[src/rtl/fifo_gray_ptr.sv]
// Pointer engine for one side of a dual-clock FIFO: local binary/gray pointers,
// remote gray-to-binary conversion, registered full/empty, almost flag and occupancy.
module fifo_gray_ptr #(
  parameter int DEPTH     = 8,
  parameter int AW        = $clog2(DEPTH),
  parameter int SIDE      = 0,
  parameter int ALMOST_TH = 2
) (
  input  logic          clk,
  input  logic          rst,
  input  logic          inc,
  input  logic [AW:0]   remote_gray,
  output logic          accepted,
  output logic [AW-1:0] addr,
  output logic [AW:0]   ptr_bin,
  output logic [AW:0]   ptr_gray,
  output logic          flag,
  output logic          almost_flag,
  output logic [AW:0]   level
);

  localparam logic        RST_FLAG   = (SIDE != 0);
  localparam logic [AW:0] ALMOST_LVL = (SIDE == 0) ? (AW+1)'(DEPTH - ALMOST_TH)
                                                   : (AW+1)'(ALMOST_TH);

  logic [AW:0] bin_q, bin_d;
  logic [AW:0] gray_q, gray_d;
  logic [AW:0] level_q, level_d;
  logic        flag_q, flag_d;
  logic        almost_q, almost_d;
  logic [AW:0] remote_bin;

  assign accepted = inc & ~flag_q;
  assign bin_d    = bin_q + {{AW{1'b0}}, accepted};
  assign gray_d   = bin_d ^ (bin_d >> 1);

  // Each binary bit is the XOR of all gray bits at and above it.
  always_comb begin
    remote_bin     = '0;
    remote_bin[AW] = remote_gray[AW];
    for (int unsigned k = 1; k <= AW; k++) begin
      remote_bin[AW-k] = remote_bin[AW-k+1] ^ remote_gray[AW-k];
    end
  end

  always_comb begin
    flag_d   = RST_FLAG;
    level_d  = '0;
    almost_d = RST_FLAG;
    if (SIDE == 0) begin
      flag_d   = (gray_d == {~remote_gray[AW:AW-1], remote_gray[AW-2:0]});
      level_d  = bin_d - remote_bin;
      almost_d = (level_d >= ALMOST_LVL);
    end else begin
      flag_d   = (gray_d == remote_gray);
      level_d  = remote_bin - bin_d;
      almost_d = (level_d <= ALMOST_LVL);
    end
  end

  always_ff @(posedge clk) begin
    if (rst) begin
      bin_q    <= '0;
      gray_q   <= '0;
      level_q  <= '0;
      flag_q   <= RST_FLAG;
      almost_q <= RST_FLAG;
    end else begin
      bin_q    <= bin_d;
      gray_q   <= gray_d;
      level_q  <= level_d;
      flag_q   <= flag_d;
      almost_q <= almost_d;
    end
  end

  assign addr        = bin_q[AW-1:0];
  assign ptr_bin     = bin_q;
  assign ptr_gray    = gray_q;
  assign flag        = flag_q;
  assign almost_flag = almost_q;
  assign level       = level_q;

endmodule

[config.mk]
export PLATFORM = ihp-sg13g2
export DESIGN_NAME = fifo_gray_ptr
export DESIGN_NICKNAME = d
export VERILOG_FILES = /design/src/rtl/fifo_gray_ptr.sv
export SDC_FILE = /design/constraint.sdc
export NUM_CORES = 1
export LEC_CHECK = 0
export ABC_AREA = 1
export BUFFER_PORTS_ARGS = -buffer_cell sg13g2_buf_4
export CORE_AREA = 20 20 83 86
export CTS_CLUSTER_DIAMETER = 200
export DETAILED_ROUTE_END_ITERATION = 8
export DIE_AREA = 0 0 103 106
export HOLD_SLACK_MARGIN = 0.03
export PLACE_DENSITY_LB_ADDON = 0.1
export SETUP_SLACK_MARGIN = 0.5
export SLEW_MARGIN = 20
export SYNTH_ARGS = -nofsm -noshare
export SYNTH_HDL_FRONTEND = slang
export SYNTH_SLANG_ARGS = --single-unit
[constraint.sdc]
create_clock -name clk -period 1.2 [get_ports clk]
set_input_delay 0.18 -clock clk [delete_from_list [all_inputs] [get_ports clk]]
set_output_delay 0.18 -clock clk [all_outputs]
set_load 0.05 [all_outputs]
==> out/qor.yml, run 1 <==
floorplan:
  core_area_um2: 3774
  initial_core_util_pct: 34.28
  die_y_um: 106
  die_w_um: 103
  taps: 0
  num_io_pins: 25
  dieArea_um2: 10920
  rows: 16
power_and_ir_drop:
  ir_worst_vdd_v: 0.002921
  pwr-share-comb_pct: 35.0
  p_sw_share_pct: 26.82
  clkPwrFrac_pct: 11.3
  intPower_mw: 0.9162
  p_per_area_nw_per_um2: 551.2
  power_frac_seq_pct: 53.7
  leakage_nw: 115.0
  p_sw_mw: 0.3359
routing:
  vias_per_cell: 4.520
  drtAntennaViolNets: 0
  topRoutingLayerUsed: "Metal4"
  routed_wl_mm: 2.662
  vias: 678
  drc: 0
  wl_metal4_um: 99
  route.detailed.wl_per_inst_um: 17.75
  drtIter0Drc: 37
  metal3WireLength_mm: 1.075
  wl_metal2_mm: 1.487
  first_pass_iters: 4
hold_path:
  worstHoldStart: "remote_gray[1]"
  holdPathStages: 3
  worstHoldEndpoint: "flag"
  min_path_type: "input port to register"
clock_network:
  cts-root-buf: "buf_2"
  holdBufCountCts: 0
  cts_tree: "done"
  cts.sinks: 13
  cts_buffer_depth: 2
  clkTransAtPathRegs_ns: 0.07
  insertion_delay_ns: 0.17
  cts_buffers: 3
  cts.htree.levels: 1
finish:
  antenna_cells: 0
  layout-drive-gt1-share_pct: 34.00
  nNetsFinal: 158
  finalNonFillerCells: 150
  final_area_um2: 2272
  synthToLayoutAreaGrowth_pct: 75.60
  final_common_cell: "buf_1"
  fin_util_pct: 60.19
  final_cell_mix: "buf_1, buf_8, nand2_1, tiehi"
run_status:
  violations: "setup timing"
  status: "finished with violations"
synthesis:
  synth_area_leaders: "dfrbpq_1, xnor2_1, nand2_1"
  synthCells: 84
  synth.top_cell.area_share_pct: 49.23
  synth.distinct_cells: 17
  synth_seq_area_share_pct: 49.23
  synth-seq-cells: 13
  netlist_area_um2: 1294
  yosys_warnings: 1
  synth_top_area_cell: "dfrbpq_1"
  syn_avg_cell_area_um2: 15.40
global_route:
  grt_pass1_vias: 665
  overflow: 0
  grt_max_degree: 9
  grt_pass1_wl_mm: 4.010
  antenna_found_initial: 0
  grtUsageTotal_pct: 3.468
timing:
  max_slew_margin_pct: 93.40
  finalWorstSetupSlack_ns: -0.04604
  tightest_slew_ns: 0.1656
  grt_setup_unrepaired: "yes"
  fmax_mhz: 802.5
  setup-violations-final: 4
  slew_viol_final: 0
  period_share_pct: 103.8
  min_period_ns: 1.246
  hold_violations: 0
  fin_skew_ns: 0.004706
  drv_fanout: 0
critical_path:
  crit_type: "register to register"
  reg2reg_depth: 10
  ff2ff_setup_slack_ns: -0.05
  start_kind: "register"
  worstSetupEndpointType: "register"
  rr_endpoint: "almost_flag"
  worstPathArrival_ns: 1.31
  cp_max_fo: 5
  r2r_start: "flag"
  cp.required_ns: 1.26
place:
  dp.cells: 132
  dpl_worst_slack_ns: -0.03694
  gp_congestion: 0.4917
  placed_area_um2: 1831
  hpwl_mm: 2.017
  io_buffer_count: 24
run:
  cap_viol_max_count: 0
-- critical path: stages (launching register included) --
cell and delay (ns):
dfrbpq_2 0.21, nor2_2 0.12, nand3_1 0.16, nand2b_1 0.11
nand2_2 0.08, xnor2_1 0.14, inv_1 0.05, nand2_1 0.08
nand2_1 0.05, nand3_1 0.08, nand2_2 0.05
-- per-layer routing --
layer   vias up  GRT usage, %
Metal1      384             -
Metal4        0             0
Metal2      278         9.517
Metal3       16         5.036
Metal5        -             0
-- per-stage QoR --
stage                     hold WS [ns]  power [mW]   TNS, ns
after floorplan                 0.3117      0.9040   -0.4825
final                           0.2309       1.252  -0.09394
after global placement          0.3992       1.039  -0.06258
after global routing            0.2446       1.311   -0.5899
after detailed placement        0.3994       1.039   -0.1090
after CTS                       0.2064       1.196         0
-- worst max path at each step --
stage,start,endpoint,cells after the start
final,flag,almost_flag,10
after global routing,flag,almost_flag,9
after CTS,flag,almost_flag,9
after detailed placement,inc,flag,9
after global placement,inc,almost_flag,11
after floorplan,flag,almost_flag,8
-- area by class of cell --
cell class,instances,area [µm²]
Clock buffer,3,27.22
Clock inverter,1,5.443
Fill cell,211,1502
Inverter,7,39.92
Multi-Input combinational cell,58,593.3
Sequential cell,13,647.7
Tie cell,13,94.35
Timing Repair Buffer,55,863.7
-- power by group through the flow --
stage          Combinational, mW  Clock, mW  Sequential [mW]
2_1_floorplan              0.140          0            0.764
3_3_place_gp               0.360          0            0.678
3_5_place_dp               0.360          0            0.679
4_1_cts                    0.379      0.150            0.667
5_1_grt                    0.475      0.163            0.673
6_report                   0.438      0.142            0.672
-- synth_stat cells --
library cell / instances
a21oi_1: 2
and2_1: 2
nand3_1: 8
inv_1: 6
tiehi: 1
nand2_2: 6
nand2_1: 13
nor4_1: 1
buf_1: 5
inv_2: 1
nand2b_1: 6
xnor2_1: 11
nand4_1: 1
xor2_1: 1
nor2_2: 1
dfrbpq_1: 13
nor2_1: 6
-- repair_timing --
item                       4_1_cts  5_1_grt
gates resized for setup          8       25
setup buffers                    6        8
setup endpoints to repair       22       26
pin swaps                        5        6
-- sequential cells by signal, indices dropped and copies added, names as in the netlist --
register / flops
almost_flag: 1
flag: 1
level: 4
ptr_bin: 4
ptr_gray: 3
-- logic make-up after synthesis --
| group | synth area share (%) |
|---|---|
| other | 0.5610 |
| AND/OR/NAND/NOR | 29.45 |
| flip-flops | 49.23 |
| buffers and inverters | 5.891 |
| AO/OA/AOI/OAI | 1.403 |
| XOR/XNOR | 13.46 |
Note: power is estimated with default switching activity, not from simulation.
==> run 2: changes to the inputs <==
- CELL_PAD_IN_SITES_DETAIL_PLACEMENT: unset -> 0
- CELL_PAD_IN_SITES_GLOBAL_PLACEMENT: unset -> 1
- clock period: 1.2 -> 1.13 ns (I/O delays scaled with it)
==> run 2 against run 1 <==
  * The run still ends with setup timing unresolved
  * Clock power grew 9%
  * Clock skew rose by 0.0054 ns
  * Maximum frequency rose by 1.8%
  * Register-to-register slack lost 0.05 ns
  * Sequential share of layout area increased by 0.77 points
  * Combinational power is 11% higher
  * Design area down 2.1%
  * Sequential power increased by 7.4%
  * Non-clock buffer count grew 9
  * Die area is the same
  * Setup slack worse by 0.049 ns
  * Critical endpoint is now flag
  * Largest cell class unchanged
==> out/qor.yml, run 2 (synthesis gave the netlist of run 1 again) <==
hold_path:
  holdPathStages: 3  # unchanged
  worstHoldEndpoint: "flag"  # unchanged
  min_path_type: "input port to register"  # unchanged
  worstHoldStart: "remote_gray[1]"  # unchanged
timing:
  finalWorstSetupSlack_ns: -0.09457  # was -0.04604 ns
  drv_fanout: 0  # unchanged
  hold_violations: 0  # unchanged
  fmax_mhz: 816.6  # was 802.5 MHz
  max_slew_margin_pct: 92.06  # was 93.40%
  grt_setup_unrepaired: "yes"  # unchanged
  min_period_ns: 1.225  # was 1.246 ns
  fin_skew_ns: 0.01010  # was 0.004706 ns
  hold_slack_ns: 0.1979  # was 0.2309 ns
  tightest_slew_ns: 0.1992  # was 0.1656 ns
  slew_viol_final: 0  # unchanged
  period_share_pct: 108.4  # was 103.8%
  setup-violations-final: 7  # was 4
critical_path:
  slowest_stage: "dfrbpq_2"  # unchanged
  cp_num_cells: 8  # was 10
  cp.required_ns: 1.18  # was 1.26 ns
  crit_type: "register to register"  # unchanged
  cp-startpoint: "flag"  # unchanged
  crit_buf_inv: 2  # was 1
  rr_endpoint: "flag"  # was almost_flag
  worstSetupEndpointType: "register"  # unchanged
  cp_max_fo: 5  # unchanged
  worstPathArrival_ns: 1.27  # was 1.31 ns
  cp_common_cell: "xnor2_1"
  path_cells: "nor2_2 > nand3_1 > nand2b_1 > buf_1 > buf_2 > xnor2_1 > xnor2_1 > nor4_2"  # was nor2_2 > nand3_1 > nand2b_1 > nand2_2 > xnor2_1 > inv_1 > nand2_1 > nand2_1 > nand3_1 > nand2_2
  reg2reg_depth: 8  # was 10
  critPathMaxStageDelay_ns: 0.21  # about the same
  crit_family: "simple AND/OR/NAND/NOR gates"  # unchanged
  ff2ff_setup_slack_ns: -0.09  # was -0.05 ns
  start_kind: "register"  # unchanged
  r2r_start: "flag"  # unchanged
finish:
  n_fill_cell: 218  # was 211
  synthToLayoutAreaGrowth_pct: 71.95  # was 75.60%
  layout-drive-gt1-share_pct: 34.59  # was 34.00%
  final_area_um2: 2224  # was 2272 µm²
  final_common_cell: "buf_1"  # unchanged
  final_cell_mix: "buf_1, buf_8, tiehi"  # was buf_1, buf_8, nand2_1, tiehi
  finalNonFillerCells: 159  # was 150
  antenna_cells: 0  # unchanged
  nNetsFinal: 167  # was 158
  multi_input_area_um2: 606.0  # was 593.3 µm²
  fin_util_pct: 58.94  # was 60.19%
  final-seq-area_um2: 651.4  # was 647.7 µm²
clock_network:
  cts_buffer_depth: 2  # unchanged
  cts.sinks: 13  # unchanged
  cts-root-buf: "buf_2"  # unchanged
  clkTransAtPathRegs_ns: 0.08  # was 0.07 ns
  cts_tree: "done"  # unchanged
  cts.htree.levels: 1  # unchanged
  cts_buffers: 3  # unchanged
  insertion_delay_ns: 0.18  # was 0.17 ns
routing:
  drtAntennaViolNets: 0  # unchanged
  topRoutingLayerUsed: "Metal4"  # unchanged
  wl_metal2_mm: 1.634  # was 1.487 mm
  routed_wl_mm: 2.750  # was 2.662 mm
  first_pass_iters: 4  # unchanged
  route.detailed.wl_per_inst_um: 17.30  # was 17.75 µm
  vias_per_cell: 4.333  # was 4.520
  wl_metal4_um: 28  # was 99 µm
  drc: 0  # unchanged
  drtIter0Drc: 30  # was 37
  metal3WireLength_mm: 1.087  # was 1.075 mm
  vias: 689  # was 678
power_and_ir_drop:
  ir_worst_vdd_v: 0.003029  # was 0.002921 V
  leakage_nw: 114.7  # was 115.0 nW
  p_per_area_nw_per_um2: 612.9  # was 551.2 nW/µm²
global_route:
  antenna_found_initial: 0  # unchanged
  grt_max_degree: 9  # unchanged
  overflow: 0  # unchanged
  grtUsageTotal_pct: 3.603  # was 3.468%
  grt_pass1_wl_mm: 4.327  # was 4.010 mm
  grt_pass1_vias: 745  # was 665
floorplan:
  taps: 0  # unchanged
  die_w_um: 103  # unchanged
  rows: 16  # unchanged
  num_io_pins: 25  # unchanged
  initial_core_util_pct: 34.28  # unchanged
  dieArea_um2: 10920  # unchanged
  die_y_um: 106  # unchanged
  core_area_um2: 3774  # unchanged
run_status:
  violations: "setup timing"  # unchanged
  status: "finished with violations"  # unchanged
place:
  io_buffer_count: 24  # unchanged
  gp_congestion: 0.4993  # was 0.4917
  hpwl_mm: 2.050  # was 2.017 mm
  placed_area_um2: 1885  # was 1831 µm²
  dp.cells: 139  # was 132
run:
  cap_viol_max_count: 0  # unchanged
## run 2: changes by cell type in the layout (fill, tap and decap cells not counted), sizes merged
cell and change:
buf +9
## run 2: what timing repair did
item | 4_1_cts | 5_1_grt
pin swaps | 6 | 12
setup endpoints to repair | 31 | 31
hold buffers | 0 | 0
resized for setup | 20 | 9
setup buffers | 7 | 9
## run 2: worst max-delay path by stage
stage	endpoint	slack (ns)
floorplan	almost_flag	-0.22
global placement	flag	-0.09
detailed placement	flag	-0.13
CTS	almost_flag	-0.009
global route	almost_flag	-0.20
finish	flag	-0.09
## run 2: layer usage
layer / up-vias / GRT usage, %
Metal1: 404 / -
Metal2: 282 / 9.241
Metal3: 3 / 5.695
Metal4: 0 / 0
Metal5: - / 0
## run 2: report_power, final
part | internal (mW) | total [mW] | switching [mW]
logic | 0.241 | 0.486 | 0.245
clock network | 0.0563 | 0.155 | 0.0986
registers | 0.694 | 0.722 | 0.0276
total | 0.992 | 1.36 | 0.371
## run 2: worst min-delay path, cell delays in order
cell,delay [ns]
buf_4,0.06
xnor2_1,0.09
nor4_2,0.04
## run 2: through the flow
stage                     power, mW  setup TNS [ns]  setup slack, ns
final                         1.363         -0.4006         -0.09457
after global routing          1.433          -1.136          -0.1982
after CTS                     1.349        -0.02519        -0.009192
after detailed placement      1.113         -0.4126          -0.1291
after global placement        1.112         -0.3095         -0.08991
after floorplan              0.9603         -0.8363          -0.2189
## run 2: layout make-up
type	instances	area share, %
timing repair buffer	64	35.97
sequential	13	29.28
multi-input combinational	58	27.24
tie	13	4.241
inverter	7	1.794
clock buffer	3	1.223
clock inverter	1	0.2447
==> run 3: changes to the inputs <==
- SKIP_CTS_REPAIR_TIMING: unset -> 1
==> run 3 against run 2 <==
  * The run still ends with setup timing unresolved
  * Sequential share of layout area up 0.71 points
  * Design area down 2.4%
  * Hold slack better by 0.013 ns
  * Maximum frequency up 3.2%
  * Clock skew down 0.0041 ns
  * Clock power about the same
  * Setup slack better by 0.038 ns
  * Non-clock buffer count down 8
  * Combinational power down 1%
  * Die area unchanged
==> out/qor.yml, run 3 (synthesis gave the netlist of run 1 again) <==
run_status:
  status: "finished with violations"  # unchanged
  violations: "setup timing"  # unchanged
hold_path:
  worstHoldStart: "remote_gray[1]"  # unchanged
  min_path_type: "input port to register"  # unchanged
  worstHoldEndpoint: "flag"  # unchanged
  holdPathStages: 3  # unchanged
place:
  dp.cells: 139  # unchanged
  io_buffer_count: 24  # unchanged
  hpwl_mm: 2.050  # unchanged
  gp_congestion: 0.4993  # unchanged
  placed_area_um2: 1885  # unchanged
  dpl_worst_slack_ns: -0.1291  # unchanged
routing:
  route.detailed.wl_per_inst_um: 16.87  # was 17.30 µm
  first_pass_iters: 3  # was 4
  routed_wl_mm: 2.548  # was 2.750 mm
  drtIter0Drc: 51  # was 30
  drc: 0  # unchanged
  vias_per_cell: 4.338  # was 4.333
  vias: 655  # was 689
  drtAntennaViolNets: 0  # unchanged
clock_network:
  cts_buffers: 3  # unchanged
  cts.sinks: 13  # unchanged
  clkTransAtPathRegs_ns: 0.08  # about the same
  cts_buffer_depth: 2  # unchanged
  insertion_delay_ns: 0.18  # about the same
  cts_tree: "done"  # unchanged
  cts-root-buf: "buf_2"  # unchanged
  cts.htree.levels: 1  # unchanged
finish:
  synthToLayoutAreaGrowth_pct: 67.88  # was 71.95%
  final_area_um2: 2172  # was 2224 µm²
  antenna_cells: 0  # unchanged
  final_cell_mix: "buf_1, buf_8, tiehi"  # unchanged
  finalNonFillerCells: 151  # was 159
  n_fill_cell: 219  # was 218
  final_common_cell: "buf_1"  # unchanged
  final-seq-area_um2: 651.4  # unchanged
  nNetsFinal: 159  # was 167
  layout-drive-gt1-share_pct: 33.77  # was 34.59%
  multi_input_area_um2: 596.9  # was 606.0 µm²
timing:
  tightest_slew_ns: 0.1630  # was 0.1992 ns
  period_share_pct: 105.0  # was 108.4%
  slew_viol_final: 0  # unchanged
  fmax_mhz: 842.6  # was 816.6 MHz
  max_slew_margin_pct: 93.50  # was 92.06%
  hold_violations: 0  # unchanged
  finalWorstSetupSlack_ns: -0.05677  # was -0.09457 ns
  min_period_ns: 1.187  # was 1.225 ns
  drv_fanout: 0  # unchanged
  fin_skew_ns: 0.006036  # was 0.01010 ns
  grt_setup_unrepaired: "yes"  # unchanged
  setup-violations-final: 4  # was 7
critical_path:
  worstSetupEndpointType: "register"  # unchanged
  crit_type: "register to register"  # unchanged
  critPathMaxStageDelay_ns: 0.21  # about the same
  worstPathArrival_ns: 1.23  # was 1.27 ns
  slowest_stage: "dfrbpq_2"  # unchanged
  start_kind: "register"  # unchanged
  crit_buf_inv: 2  # unchanged
  cp_common_cell: "xnor2_1"  # unchanged
  rr_endpoint: "flag"  # unchanged
  crit_family: "XOR/XNOR gates"  # was simple AND/OR/NAND/NOR gates
  r2r_start: "flag"  # unchanged
  ff2ff_setup_slack_ns: -0.06  # was -0.09 ns
  path_cells: "nor2_2 > buf_2 > xnor2_1 > buf_1 > xnor2_1 > xnor2_1 > nor4_2"  # was nor2_2 > nand3_1 > nand2b_1 > buf_1 > buf_2 > xnor2_1 > xnor2_1 > nor4_2
  cp.required_ns: 1.18  # about the same
  reg2reg_depth: 7  # was 8
  cp_max_fo: 5  # unchanged
floorplan:
  initial_core_util_pct: 34.28  # unchanged
  rows: 16  # unchanged
  dieArea_um2: 10920  # unchanged
  die_y_um: 106  # unchanged
  die_w_um: 103  # unchanged
  num_io_pins: 25  # unchanged
  core_area_um2: 3774  # unchanged
  taps: 0  # unchanged
power_and_ir_drop:
  p_per_area_nw_per_um2: 623.7  # was 612.9 nW/µm²
  ir_worst_vdd_v: 0.003162  # was 0.003029 V
  leakage_nw: 118.4  # was 114.7 nW
global_route:
  grt_pass1_vias: 708  # was 745
  grtUsageTotal_pct: 3.391  # was 3.603%
  grt_pass1_wl_mm: 4.024  # was 4.327 mm
  antenna_found_initial: 0  # unchanged
  overflow: 0  # unchanged
  grt_max_degree: 9  # unchanged
run:
  cap_viol_max_count: 0  # unchanged
run 3: worst max-delay path by stage:
stage          from     endpoint  slack (ns)  depth (start not counted)
2_1_floorplan  flag  almost_flag       -0.22                          8
3_5_place_dp    inc         flag       -0.13                          9
5_1_grt        flag         flag       -0.19                          7
4_1_cts        flag         flag       -0.07                          7
3_3_place_gp    inc         flag       -0.09                          9
6_report       flag         flag       -0.06                          7
run 3: power breakdown:
group | switching, mW | internal (mW) | total [mW]
clock | 0.0972 | 0.0562 | 0.153
sequential | 0.0251 | 0.695 | 0.720
combinational | 0.244 | 0.237 | 0.481
run 3: metrics by stage:
step                TNS, ns  util, %  hold slack [ns]  total power [mW]
floorplan           -0.8363        -           0.3012            0.9603
global placement    -0.3095    49.95           0.3913             1.112
detailed placement  -0.4126    49.95           0.3962             1.113
CTS                 -0.1669    50.82           0.1925             1.264
global route        -0.8423    57.55           0.2161             1.423
finish              -0.1545    57.55           0.2112             1.355
run 3: routing by layer:
layer	routed length, µm	vias to the layer above	track usage (%)	part of all wire, %
Metal1	-	387	-	-
Metal2	1471	266	8.690	58
Metal4	10	0	0	0.39
Metal3	1065	2	5.365	42
Metal5	0	-	0	0
run 3: worst reg2reg max path: stages, from the launching register on:
cell and delay (ns):
dfrbpq_2 0.21, nor2_2 0.09, buf_2 0.10, xnor2_1 0.14
buf_1 0.11, xnor2_1 0.11, xnor2_1 0.13, nor4_2 0.16
run 3: layout make-up:
cell class	instances	area share, %
multi-input combinational	58	27.49
timing repair buffer	56	34.84
tie	13	4.344
inverter	7	1.838
sequential	13	29.99
clock inverter	1	0.2506
clock buffer	3	1.253
